--- src/rtl/serial_link_apb_cfg_completer.sv ---
// serial_link_apb_cfg_completer
//   APB completer for the serial-link control/status registers.
//   0x0 CTRL     RW  bit0 clk_ena, bit1 link_rst_n, bit8 axi_in_isolate, bit9 axi_out_isolate
//   0x4 ISOLATED RO  {30'b0, axi_out_isolated, axi_in_isolated}, 2-flop synchronised
//   Optional feature macro: SERIAL_LINK_CFG_ERR_EN (error responses on unmapped
//   addresses and writes to ISOLATED); when undefined pslverr_o is tied low.
//   APB handshake: a transfer starts with a SETUP cycle (psel_i & ~penable_i),
//   continues through ACCESS cycles (psel_i & penable_i) and completes in the
//   single cycle where pready_o=1; the master must hold psel_i, penable_i,
//   paddr_i, pwrite_i, pwdata_i and pstrb_i stable until then. Dropping psel_i
//   before pready_o aborts the transfer without any register update.
module serial_link_apb_cfg_completer #(
   parameter int unsigned AddrWidth  = 32,
   parameter int unsigned DataWidth  = 32,
   parameter int unsigned WaitCycles = 0,
   parameter logic [31:0] CtrlRstVal = 32'h0000_0300
) (
   input  logic                   clk_i,
   input  logic                   rst_ni,
   input  logic                   psel_i,
   input  logic                   penable_i,
   input  logic                   pwrite_i,
   input  logic [AddrWidth-1:0]   paddr_i,
   input  logic [DataWidth-1:0]   pwdata_i,
   input  logic [DataWidth/8-1:0] pstrb_i,
   output logic [DataWidth-1:0]   prdata_o,
   output logic                   pready_o,
   output logic                   pslverr_o,
   output logic                   clk_ena_o,
   output logic                   link_rst_no,
   output logic                   axi_in_isolate_o,
   output logic                   axi_out_isolate_o,
   input  logic                   axi_in_isolated_i,
   input  logic                   axi_out_isolated_i,
   output logic [1:0]             dbg_state_o
);

   localparam int unsigned StrbWidth = DataWidth / 8;
   localparam logic [DataWidth-1:0] CtrlMask = DataWidth'(32'h0000_0303);

   typedef enum logic [1:0] {
      ST_IDLE   = 2'd0,
      ST_ACCESS = 2'd1,
      ST_RESP   = 2'd2
   } state_e;

   state_e                 state_q, state_d;
   logic [3:0]             cnt_q;
   logic [AddrWidth-1:2]   addr_q;
   logic                   write_q;
   logic [DataWidth-1:0]   wdata_q;
   logic [StrbWidth-1:0]   strb_q;
   logic [DataWidth-1:0]   ctrl_q;
   logic [1:0]             iso_meta_q, iso_sync_q;

   logic                   setup;
   logic                   xfer_done;
   logic                   addr_hi;
   logic                   sel_ctrl;
   logic                   sel_iso;
   logic                   err;
   logic                   commit;
   logic [DataWidth-1:0]   byte_mask;
   logic [DataWidth-1:0]   ctrl_d;
   logic [DataWidth-1:0]   rdata;
   logic                   unused_addr;

   // Byte offset bits carry no meaning for word registers.
   assign unused_addr = ^paddr_i[1:0];

   assign setup     = psel_i & ~penable_i;
   assign xfer_done = (state_q == ST_RESP) & psel_i & penable_i;

   // Address decode on the latched word index; anything beyond word 1 is unmapped.
   assign addr_hi  = |addr_q[AddrWidth-1:3];
   assign sel_ctrl = ~addr_hi & ~addr_q[2];
   assign sel_iso  = ~addr_hi &  addr_q[2];
`ifdef SERIAL_LINK_CFG_ERR_EN
   assign err = addr_hi | (write_q & sel_iso);
`else
   assign err = 1'b0;
`endif
   assign commit = xfer_done & write_q & sel_ctrl & ~err;

   // Expand byte strobes into a bit mask and merge write data into CTRL.
   always_comb begin
      byte_mask = '0;
      for (int k = 0; k < StrbWidth; k++) begin
         byte_mask[8*k +: 8] = {8{strb_q[k]}};
      end
      ctrl_d = ((ctrl_q & ~byte_mask) | (wdata_q & byte_mask)) & CtrlMask;
   end

   // FSM state register.
   always_ff @(posedge clk_i or negedge rst_ni) begin
      if (!rst_ni) state_q <= ST_IDLE;
      else         state_q <= state_d;
   end

   // FSM next-state logic: SETUP -> (ACCESS wait) -> RESP -> IDLE, abort on psel drop.
   always_comb begin
      state_d = state_q;
      unique case (state_q)
         ST_IDLE: begin
            if (setup) state_d = (WaitCycles == 0) ? ST_RESP : ST_ACCESS;
         end
         ST_ACCESS: begin
            if (!psel_i)                           state_d = ST_IDLE;
            else if (penable_i && cnt_q == 4'd1)   state_d = ST_RESP;
         end
         ST_RESP:  state_d = ST_IDLE;
         default:  state_d = ST_IDLE;
      endcase
   end

   // Wait counter: loaded on SETUP, decremented on each ACCESS cycle.
   always_ff @(posedge clk_i or negedge rst_ni) begin
      if (!rst_ni) begin
         cnt_q <= '0;
      end else if (state_q == ST_IDLE && setup) begin
         cnt_q <= 4'(WaitCycles);
      end else if (state_q == ST_ACCESS && psel_i && penable_i && cnt_q != 4'd0) begin
         cnt_q <= cnt_q - 4'd1;
      end
   end

   // Capture the request attributes in the SETUP cycle.
   always_ff @(posedge clk_i or negedge rst_ni) begin
      if (!rst_ni) begin
         addr_q  <= '0;
         write_q <= 1'b0;
         wdata_q <= '0;
         strb_q  <= '0;
      end else if (state_q == ST_IDLE && setup) begin
         addr_q  <= paddr_i[AddrWidth-1:2];
         write_q <= pwrite_i;
         wdata_q <= pwdata_i;
         strb_q  <= pstrb_i;
      end
   end

   // CTRL register: updated only in the completing cycle of a legal write.
   always_ff @(posedge clk_i or negedge rst_ni) begin
      if (!rst_ni)     ctrl_q <= DataWidth'(CtrlRstVal) & CtrlMask;
      else if (commit) ctrl_q <= ctrl_d;
   end

   // Two-flop synchronisers for the isolation status; reset to "isolated".
   always_ff @(posedge clk_i or negedge rst_ni) begin
      if (!rst_ni) begin
         iso_meta_q <= 2'b11;
         iso_sync_q <= 2'b11;
      end else begin
         iso_meta_q <= {axi_out_isolated_i, axi_in_isolated_i};
         iso_sync_q <= iso_meta_q;
      end
   end

   // Output logic: response signals exist only in the completing cycle.
   always_comb begin
      rdata = '0;
      if (sel_ctrl)     rdata = ctrl_q;
      else if (sel_iso) rdata = {{(DataWidth-2){1'b0}}, iso_sync_q};
      pready_o  = xfer_done;
      pslverr_o = xfer_done & err;
      prdata_o  = (xfer_done && !write_q && !err) ? rdata : '0;
   end

   assign clk_ena_o         = ctrl_q[0];
   assign link_rst_no       = ctrl_q[1];
   assign axi_in_isolate_o  = ctrl_q[8];
   assign axi_out_isolate_o = ctrl_q[9];
   assign dbg_state_o       = state_q;

endmodule
--- config.mk ---
export PLATFORM = ihp-sg13g2
export DESIGN_NAME = serial_link_apb_cfg_completer
export DESIGN_NICKNAME = d
export VERILOG_FILES = /design/src/rtl/serial_link_apb_cfg_completer.sv
export SDC_FILE = /design/constraint.sdc
export NUM_CORES = 1
export LEC_CHECK = 0
export BUFFER_PORTS_ARGS = -buffer_cell sg13g2_buf_2
export CORE_MARGIN = 17
export CORE_UTILIZATION = 46
export CTS_CLUSTER_SIZE = 5
export DETAILED_ROUTE_END_ITERATION = 16
export PLACE_DENSITY_LB_ADDON = 0.08
export SLEW_MARGIN = 20
export SYNTH_ARGS = -nofsm -noshare
export SYNTH_HDL_FRONTEND = slang
export SYNTH_SLANG_ARGS = --single-unit
--- constraint.sdc ---
create_clock -name clk_i -period 1.5 [get_ports clk_i]
set_clock_uncertainty 0.1 [all_clocks]
set_input_delay 0.075 -clock clk_i [delete_from_list [all_inputs] [get_ports clk_i]]
set_output_delay 0.075 -clock clk_i [all_outputs]
set_load 0.005 [all_outputs]
==> impl_metrics.env, run 1 <==
export IMPL_tns_ps=0
export IMPL_clockBufferDepth=2
export IMPL_period_minus_slack_ps=1410
export IMPL_yosysWarnings=1
export IMPL_rows=23
export IMPL_synth_commonest_cells="dfrbpq_1, mux2_1, buf_1, nor4_2, inv_1"
export IMPL_max_slew_margin_rel_pct=91.3
export IMPL_fin_crit_sh_pct=93.8
export IMPL_setup_viol=0
export IMPL_top_level_ports=115
export IMPL_cts_buffers=9
export IMPL_syn_avg_cell_area_um2=23.0
export IMPL_cp_arrival_ps=1230
export IMPL_drv_slew=0
export IMPL_die_y_um=123
export IMPL_crit_start="addr_q[21]$_DFFE_PN0P_"
export IMPL_crit_cells=7
export IMPL_clock_tree_root_cell="buf_4"
export IMPL_worstPathCellList="nor4_2 > nand4_1 > buf_2 > nor4_2 > buf_2 > and2_1 > buf_2"
export IMPL_fin_cells=279
export IMPL_wl_metal2_mm=4.22
export IMPL_postSynthCellCount=159
export IMPL_crit_end="prdata_o[8]"
export IMPL_grt_antenna_before_repair=0
export IMPL_p_leak_nw=208
export IMPL_fin_ws_ps=93.4
export IMPL_place_ws_ps=143
export IMPL_tightestPinTransition_ps=218
export IMPL_r2r_setup_slack_ps=190
export IMPL_timing_rr_start="addr_q[21]$_DFFE_PN0P_"
export IMPL_worst_r2r_endpoint="ctrl_q[8]$_DFFE_PN1P_"
export IMPL_yosys_top_cells_area="dfrbpq_1, mux2_1, buf_1"
export IMPL_ir_worst_vdd_mv=5.61
export IMPL_path_buf_inv=3
export IMPL_seqCellArea_um2=2260
export IMPL_diodes=0
export IMPL_grt_max_degree=9
export IMPL_coreArea_um2=7720
export IMPL_start_util_pct=47.3
export IMPL_wl_per_cell_um=25.2
export IMPL_rsz0062_at_grt="yes"
export IMPL_grt_pass1_vias=1587
export IMPL_clk_pin_slew_ps=40
export IMPL_yosysUniqueCellTypes=17
export IMPL_drt_pass1_iterations=4
export IMPL_dp_cells=223
export IMPL_setup_worst_path_start_class="flop"
export IMPL_cp_data_required_time_ps=1320
export IMPL_timing_fmax_ghz=0.711
export IMPL_synth_seq_area_share_pct=61.7
export IMPL_grt_first_pass_wirelength_mm=11.0
export IMPL_synth_most_common_cell="dfrbpq_1"
export IMPL_die_w_um=123
export IMPL_p_total_mw=2.71
export IMPL_crit_path_end_kind="output pin"
export IMPL_via_count=1375
export IMPL_drc=0
export IMPL_route_metal3_wl_mm=2.78
export IMPL_n_fill_cell=352
export IMPL_grt_ovfl_total=0
export IMPL_max_stage_delay_ps=190
export IMPL_track_usage_pct=6.49
export IMPL_area_growth_pct=38.4
export IMPL_wl_metal4_um=27
export IMPL_routed_wl_mm=7.02
export IMPL_tapCellCount=0
export IMPL_finalHoldViolations=0
export IMPL_gp_congestion=0.537
export IMPL_drv_cap=0
export IMPL_drive_gt1_share_pct=28.3
export IMPL_critPathSlowestCell="dfrbpq_2"
export IMPL_drt_iter0_markers=36
export IMPL_cts_tree="built"
export IMPL_powerDensity_nw_per_um2=535
export IMPL_crit_top_cell="buf_2"
export IMPL_rr_worst_depth=6
export IMPL_hpwl_mm=5.39
export IMPL_portBuffers=52
export IMPL_multiInputGateArea_um2=1110
export IMPL_worstSetupPathType="reg2out"
export IMPL_critPathTopFamily="simple AND/OR/NAND/NOR gates"
export IMPL_vias_per_cell=4.93
export IMPL_ys_ff_latch=46
export IMPL_cp_max_fo=4
export IMPL_synth_area_um2=3650
export IMPL_antenna_left=0
export IMPL_routed_top_layer="Metal4"
export IMPL_clock_latency_ps=220
export IMPL_yosysTopAreaCellShare_pct=61.7
export IMPL_synth_flop_cell="dfrbpq_1"
export IMPL_htree_num_levels=3
export IMPL_die_area_um2=15200
export IMPL_status="completed"
export IMPL_hp_class="in2reg"
export IMPL_yosys_area_top_type="dfrbpq_1"
export IMPL_nNetsFinal=354
export IMPL_cts_sinks=46
export IMPL_drv_fanout=0
## layer usage
metal | up-vias | global-route usage (%)
Metal3 | 10 | 9.17
Metal1 | 763 | -
Metal5 | - | 0
Metal4 | 0 | 0
Metal2 | 602 | 18.0
## cell families (layout without fill, tap and decap cells)
logic type / after synthesis / in the layout / synth area share (%)
simple gates: 28 / 28 / 9.93
buf+inv: 41 / 132 / 7.80
flops: 46 / 46 / 61.7
compound gates: 4 / 4 / 0.993
other cells: 1 / 30 / 0.199
mux: 39 / 39 / 19.4
## sequential cells by signal, summed over array words and instances (netlist names)
register,flops
iso_sync_q,2
ctrl_q,4
write_q,1
addr_q,30
dbg_state_o,1
iso_meta_q,2
wdata_q,4
strb_q,2
## worst min path at each step
stage                     cells past startpoint         startpoint  slack, ps                    endpoint
after global placement                        2  axi_in_isolated_i         80     iso_meta_q[0]$_DFF_PN1_
final                                         3          penable_i         20  dbg_state_o[1]$_DFFE_PN0P_
after detailed placement                      2  axi_in_isolated_i         90     iso_meta_q[0]$_DFF_PN1_
after CTS                                     3          penable_i         10  dbg_state_o[1]$_DFFE_PN0P_
after global routing                          3          penable_i         20  dbg_state_o[1]$_DFFE_PN0P_
after floorplan                               1  axi_in_isolated_i         30     iso_meta_q[0]$_DFF_PN1_
## per-stage QoR
stage | instance area (um2) | utilization [%] | hold WS, ps
floorplan | 3860 | - | 25.8
global placement | 4220 | 54.6 | 84.9
detailed placement | 4220 | 54.6 | 86.0
CTS | 5050 | 65.4 | 12.6
global route | 5060 | 65.5 | 15.5
finish | 5060 | 65.5 | 17.4
## area by class of cell
type                    instances  area share (%)
multi-input cells              71            21.9
inverters                       7           0.753
flip-flops and latches         46            44.6
clock inverters                 2           0.215
repair buffers                114            25.6
tie cells                      30            4.30
clock buffers                   9            2.58
## cells in the final DEF, fill, tap and decap left out, types with 2 or more instances in the layout
cell / n
dfrbpq_1: 44
dfrbpq_2: 2
tielo: 30
nand2_1: 4
a21oi_1: 2
nor2_1: 5
nor4_2: 9
mux2_1: 38
and2_1: 4
dlygate4sd3_1: 40
buf_2: 58
buf_4: 9
buf_1: 16
nand4_1: 2
inv_1: 9
o21ai_1: 2
## timing repair
item,in CTS,in global routing
hold endpoints to repair,42,0
setup endpoints to repair,4,4
resized for setup,0,2
setup buffers,4,1
hold buffers,40,0
pin swaps,3,5
## worst reg2reg max path: cells and delay by family (launching register included)
family | cells | stage delay, ps
multiplexers | 1 | 210
AND/OR/NAND/NOR | 3 | 490
flip-flops | 1 | 190
buffers and inverters | 2 | 200
## power by group
part	internal (mW)	total (mW)	switching, mW
Sequential	1.86	1.93	0.0736
Clock	0.224	0.478	0.253
Combinational	0.198	0.297	0.0984
Note: power is estimated with default switching activity, not from simulation.
==> run 2, diff against run 1 <==
==> constraint.sdc (replaced) <==
create_clock -name clk_i -period 1.5 [get_ports clk_i]
set_clock_uncertainty 0.1 [all_clocks]
set_input_delay 0.3 -clock clk_i [delete_from_list [all_inputs] [get_ports clk_i]]
set_output_delay 0.3 -clock clk_i [all_outputs]
set_load 0.005 [all_outputs]
==> run 2 against run 1 <==
The run now ends with setup timing unresolved. Critical endpoint is now prdata_o[9]. Sequential cell count unchanged. First-iteration DRC count is 25% higher. Wire length is 5.2% lower. Combinational power is 21% lower. Largest cell class unchanged. Largest power group unchanged. Register-to-register slack got worse by 260 ps.
==> impl_metrics.env, run 2 (same netlist as run 1, synthesis figures left out) <==
export IMPL_status="complete, but fails checks"
export IMPL_violations="setup timing"
export IMPL_clockBufferDepth=2
export IMPL_critPathSlowestCell="dfrbpq_1"
export IMPL_crit_top_cell="buf_2"
export IMPL_drt_iter0_markers=45
export IMPL_tightestPinTransition_ps=224
export IMPL_hp_class="in2reg"
export IMPL_period_minus_slack_ps=1640
export IMPL_drv_cap=0
export IMPL_p_total_mw=2.65
export IMPL_coreArea_um2=7720
export IMPL_cts_buffers=9
export IMPL_final_cell_mix="buf_2, dfrbpq_1, mux2_1, tielo, buf_1"
export IMPL_path_buf_inv=3
export IMPL_die_w_um=123
export IMPL_clock_latency_ps=230
export IMPL_layout_commonest_cell="buf_2"
export IMPL_routed_wl_mm=6.66
export IMPL_rsz0062_at_grt="yes"
export IMPL_die_area_um2=15200
export IMPL_area_growth_pct=21.5
export IMPL_grt_pass1_vias=1398
export IMPL_cp_max_fo=4
export IMPL_max_slew_margin_rel_pct=91.1
export IMPL_n_fill_cell=427
export IMPL_clock_tree_root_cell="buf_4"
export IMPL_ir_worst_vdd_mv=4.23
export IMPL_setup_viol=8
export IMPL_vias_per_cell=5.12
export IMPL_worstSetupPathType="reg2out"
export IMPL_crit_path_end_kind="output pin"
export IMPL_via_count=1238
export IMPL_holdWs_ps=77.1
export IMPL_grt_ovfl_total=0
export IMPL_tapCellCount=0
export IMPL_fin_ws_ps=-140
export IMPL_die_y_um=123
export IMPL_top_regs="addr_q (30), ctrl_q (4), wdata_q (4)"
export IMPL_start_util_pct=47.3
export IMPL_finalHoldViolations=0
export IMPL_rows=23
export IMPL_htree_num_levels=3
export IMPL_fin_crit_sh_pct=109
export IMPL_grt_first_pass_wirelength_mm=10.1
export IMPL_cts_sinks=46
export IMPL_nNetsFinal=317
export IMPL_portBuffers=52
export IMPL_drt_pass1_iterations=4
export IMPL_max_stage_delay_ps=190
export IMPL_track_usage_pct=6.29
export IMPL_cts_tree="built"
export IMPL_hpwl_mm=5.36
export IMPL_drc=0
export IMPL_largest_register_ffs=30
export IMPL_worstPathCellList="nor4_2 > nand4_1 > buf_2 > nor4_2 > buf_2 > and2_1 > buf_2"
export IMPL_top_level_ports=115
export IMPL_grt_max_degree=9
export IMPL_drv_fanout=0
export IMPL_cp_arrival_ps=1240
export IMPL_grt_antenna_before_repair=0
export IMPL_clk_pin_slew_ps=40
export IMPL_place_area_um2=4230
export IMPL_p_leak_nw=228
export IMPL_fin_util_pct=57.5
export IMPL_drive_gt1_share_pct=36.0
export IMPL_antenna_left=0
export IMPL_fin_area_um2=4440
export IMPL_powerDensity_nw_per_um2=597
export IMPL_critPathTopFamily="simple AND/OR/NAND/NOR gates"
export IMPL_gp_congestion=0.537
export IMPL_drv_slew=0
export IMPL_cp_data_required_time_ps=1100
export IMPL_timing_fmax_ghz=0.610
export IMPL_diodes=0
export IMPL_top_register="addr_q"
export IMPL_wl_per_cell_um=27.5
export IMPL_setup_worst_path_start_class="flop"
-- run 2: report_power, final --
group	total, mW	switching [mW]	internal (mW)
registers	1.94	0.0733	1.86
clock network	0.482	0.258	0.224
logic	0.236	0.0915	0.145
total	2.65	0.422	2.23
-- run 2: timing repair --
action | 4_1_cts | 5_1_grt
setup buffers | 6 | 3
hold buffers | 0 | 0
endpoints found under the hold margin | 0 | 0
resized for setup | 3 | 4
endpoints found under the setup margin | 4 | 8
pin swaps | 5 | 7
-- run 2: path summary, 6_finish.rpt --
kind	from	end	slack [ps]	cells after the start
hold / removal	axi_in_isolated_i	iso_meta_q[0]$_DFF_PN1_	80	2
setup / recovery	addr_q[23]$_DFFE_PN0P_	prdata_o[9]	-140	7
max in group asynchronous	rst_ni	addr_q[22]$_DFFE_PN0P_	720	3
hold reg to reg	iso_meta_q[0]$_DFF_PN1_	iso_sync_q[0]$_DFF_PN1_	100	0
setup reg to reg	addr_q[8]$_DFFE_PN0P_	ctrl_q[9]$_DFFE_PN1P_	-70	10
min in group asynchronous	rst_ni	addr_q[24]$_DFFE_PN0P_	220	1
-- run 2: layout make-up --
type | count | area [um2] | area share (%)
Sequential cell | 46 | 2260 | 51.0
Multi-Input combinational cell | 71 | 1110 | 25.0
Timing Repair Buffer | 77 | 671 | 15.1
Tie cell | 30 | 218 | 4.90
Clock buffer | 9 | 131 | 2.94
Inverter | 7 | 38.1 | 0.858
Clock inverter | 2 | 10.9 | 0.245
-- run 2: per-layer routing --
metal	track usage [%]	vias to the layer above	part of all wire (%)	wire, um
Metal4	0	0	1.1	70
Metal3	9.47	12	42	2820
Metal2	16.6	540	57	3770
Metal5	0	-	0	0
Metal1	-	686	-	-
-- run 2: stage by stage --
step	cells	worst slack [ps]	TNS [ps]
5_1_grt	242	-258	-1720
3_5_place_dp	223	-44.1	-161
6_report	242	-140	-778
2_1_floorplan	188	184	0
3_3_place_gp	223	-13.2	-45.1
4_1_cts	240	-150	-749
==> run 3, diff against run 2 <==
Settings changed: SKIP_CTS_REPAIR_TIMING set to 1.
Clock period 1.5 ns to 1.6 ns, I/O delays scaled along.
==> run 3 against run 2 <==
The run still ends with setup timing unresolved. Wire length is 2.2% lower. Power is 6.6% lower. Clock power is 8.1% lower. Via count is 1.3% lower. Utilization is 0.28 points lower. Setup slack better by 110 ps. Final area is 0.49% lower. Global-route usage is 0.31 points lower. Sequential cell count stayed put. Critical path depth stayed put. Die area stayed put. Largest power group unchanged. Combinational power is 6% lower.
==> impl_metrics.env, run 3 (same netlist as run 1, synthesis figures left out) <==
export IMPL_drv_slew=0
export IMPL_top_level_ports=115
export IMPL_fin_area_um2=4420
export IMPL_die_w_um=123
export IMPL_layout_commonest_cell="buf_2"
export IMPL_track_usage_pct=5.98
export IMPL_cp_arrival_ps=1210
export IMPL_drv_fanout=0
export IMPL_cp_max_fo=4
export IMPL_drc=0
export IMPL_fin_crit_sh_pct=102
export IMPL_fin_util_pct=57.3
export IMPL_finalHoldViolations=0
export IMPL_timing_fmax_ghz=0.615
export IMPL_diodes=0
export IMPL_portBuffers=52
export IMPL_grt_first_pass_wirelength_mm=9.96
export IMPL_powerDensity_nw_per_um2=561
export IMPL_hp_class="reg2reg"
export IMPL_area_growth_pct=21.0
export IMPL_grt_antenna_before_repair=0
export IMPL_period_minus_slack_ps=1630
export IMPL_rows=23
export IMPL_tapCellCount=0
export IMPL_drv_cap=0
export IMPL_cts_buffers=9
export IMPL_cts_sinks=46
export IMPL_crit_path_end_kind="output pin"
export IMPL_p_leak_nw=232
export IMPL_coreArea_um2=7720
export IMPL_antenna_left=0
export IMPL_via_count=1222
export IMPL_nNetsFinal=314
export IMPL_grt_ovfl_total=0
export IMPL_start_util_pct=47.3
export IMPL_drive_gt1_share_pct=35.1
export IMPL_cts_tree="built"
export IMPL_clock_tree_root_cell="buf_4"
export IMPL_largest_register_ffs=30
export IMPL_rsz0062_at_grt="yes"
export IMPL_top_regs="addr_q (30), ctrl_q (4), wdata_q (4)"
export IMPL_cp_data_required_time_ps=1180
export IMPL_vias_per_cell=5.11
export IMPL_gp_congestion=0.536
export IMPL_ir_worst_vdd_mv=5.73
export IMPL_max_slew_margin_rel_pct=91.1
export IMPL_n_fill_cell=402
export IMPL_seqCellArea_um2=2270
export IMPL_grt_max_degree=9
export IMPL_clock_latency_ps=220
export IMPL_multiInputGateArea_um2=1110
export IMPL_drt_pass1_iterations=4
export IMPL_status="complete, but fails checks"
export IMPL_clk_pin_slew_ps=40
export IMPL_die_y_um=123
export IMPL_wl_per_cell_um=27.3
export IMPL_hpwl_mm=5.34
export IMPL_setup_viol=4
export IMPL_htree_num_levels=3
export IMPL_die_area_um2=15200
export IMPL_violations="setup timing"
export IMPL_fin_ws_ps=-25.9
export IMPL_grt_pass1_vias=1424
export IMPL_place_ws_ps=42.1
export IMPL_tightestPinTransition_ps=222
export IMPL_clockBufferDepth=2
export IMPL_setup_worst_path_start_class="flop"
export IMPL_routed_wl_mm=6.51
export IMPL_drt_iter0_markers=59
export IMPL_final_cell_mix="buf_2, dfrbpq_1, mux2_1, tielo, buf_1"
export IMPL_p_total_mw=2.48
export IMPL_place_area_um2=4220
export IMPL_top_register="addr_q"
export IMPL_worstSetupPathType="reg2out"
run 3: per-stage QoR:
step / TNS (ps) / std cells / hold WS, ps
after floorplan: 0 / 188 / 83.6
after global placement: 0 / 223 / 86.8
final: -70.4 / 239 / 93.2
after global routing: -526 / 239 / 84.1
after detailed placement: 0 / 223 / 87.2
after CTS: -405 / 234 / 97.4
run 3: worst paths after layout:
kind	from	depth (start not counted)	end	slack, ps
worst min-delay path	iso_meta_q[1]$_DFF_PN1_	0	iso_sync_q[1]$_DFF_PN1_	90
max in group asynchronous	rst_ni	3	addr_q[27]$_DFFE_PN0P_	800
worst min register to register	iso_meta_q[1]$_DFF_PN1_	0	iso_sync_q[1]$_DFF_PN1_	90
worst max-delay path	addr_q[13]$_DFFE_PN0P_	7	prdata_o[9]	-30
worst max register to register	addr_q[23]$_DFFE_PN0P_	6	ctrl_q[8]$_DFFE_PN1P_	270
min in group asynchronous	rst_ni	1	addr_q[26]$_DFFE_PN0P_	250
run 3: critical path, stage by stage (launching register included):
cell and delay (ps):
dfrbpq_2 200, nor4_2 140, nand4_1 130, buf_2 120, nor4_2 120, buf_2 120, and2_1 90, buf_2 80
run 3: per-layer routing:
metal   GRT usage, %  up-vias  wire length [um]
Metal5             0        -                 0
Metal3          9.31        0              2810
Metal2          15.4      540              3700
Metal1             -      682                 -
Metal4             0        0                 0
run 3: layout make-up:
type	instances	share of cell area [%]
tie	30	4.93
multi-input combinational	71	25.1
sequential	46	51.3
timing repair buffer	74	14.7
clock inverter	2	0.246
clock buffer	9	2.96
inverter	7	0.862
run 3: report_power, final:
group | total [mW] | switching [mW] | internal [mW]
clock network | 0.443 | 0.233 | 0.210
logic | 0.222 | 0.0854 | 0.136
registers | 1.81 | 0.0675 | 1.75
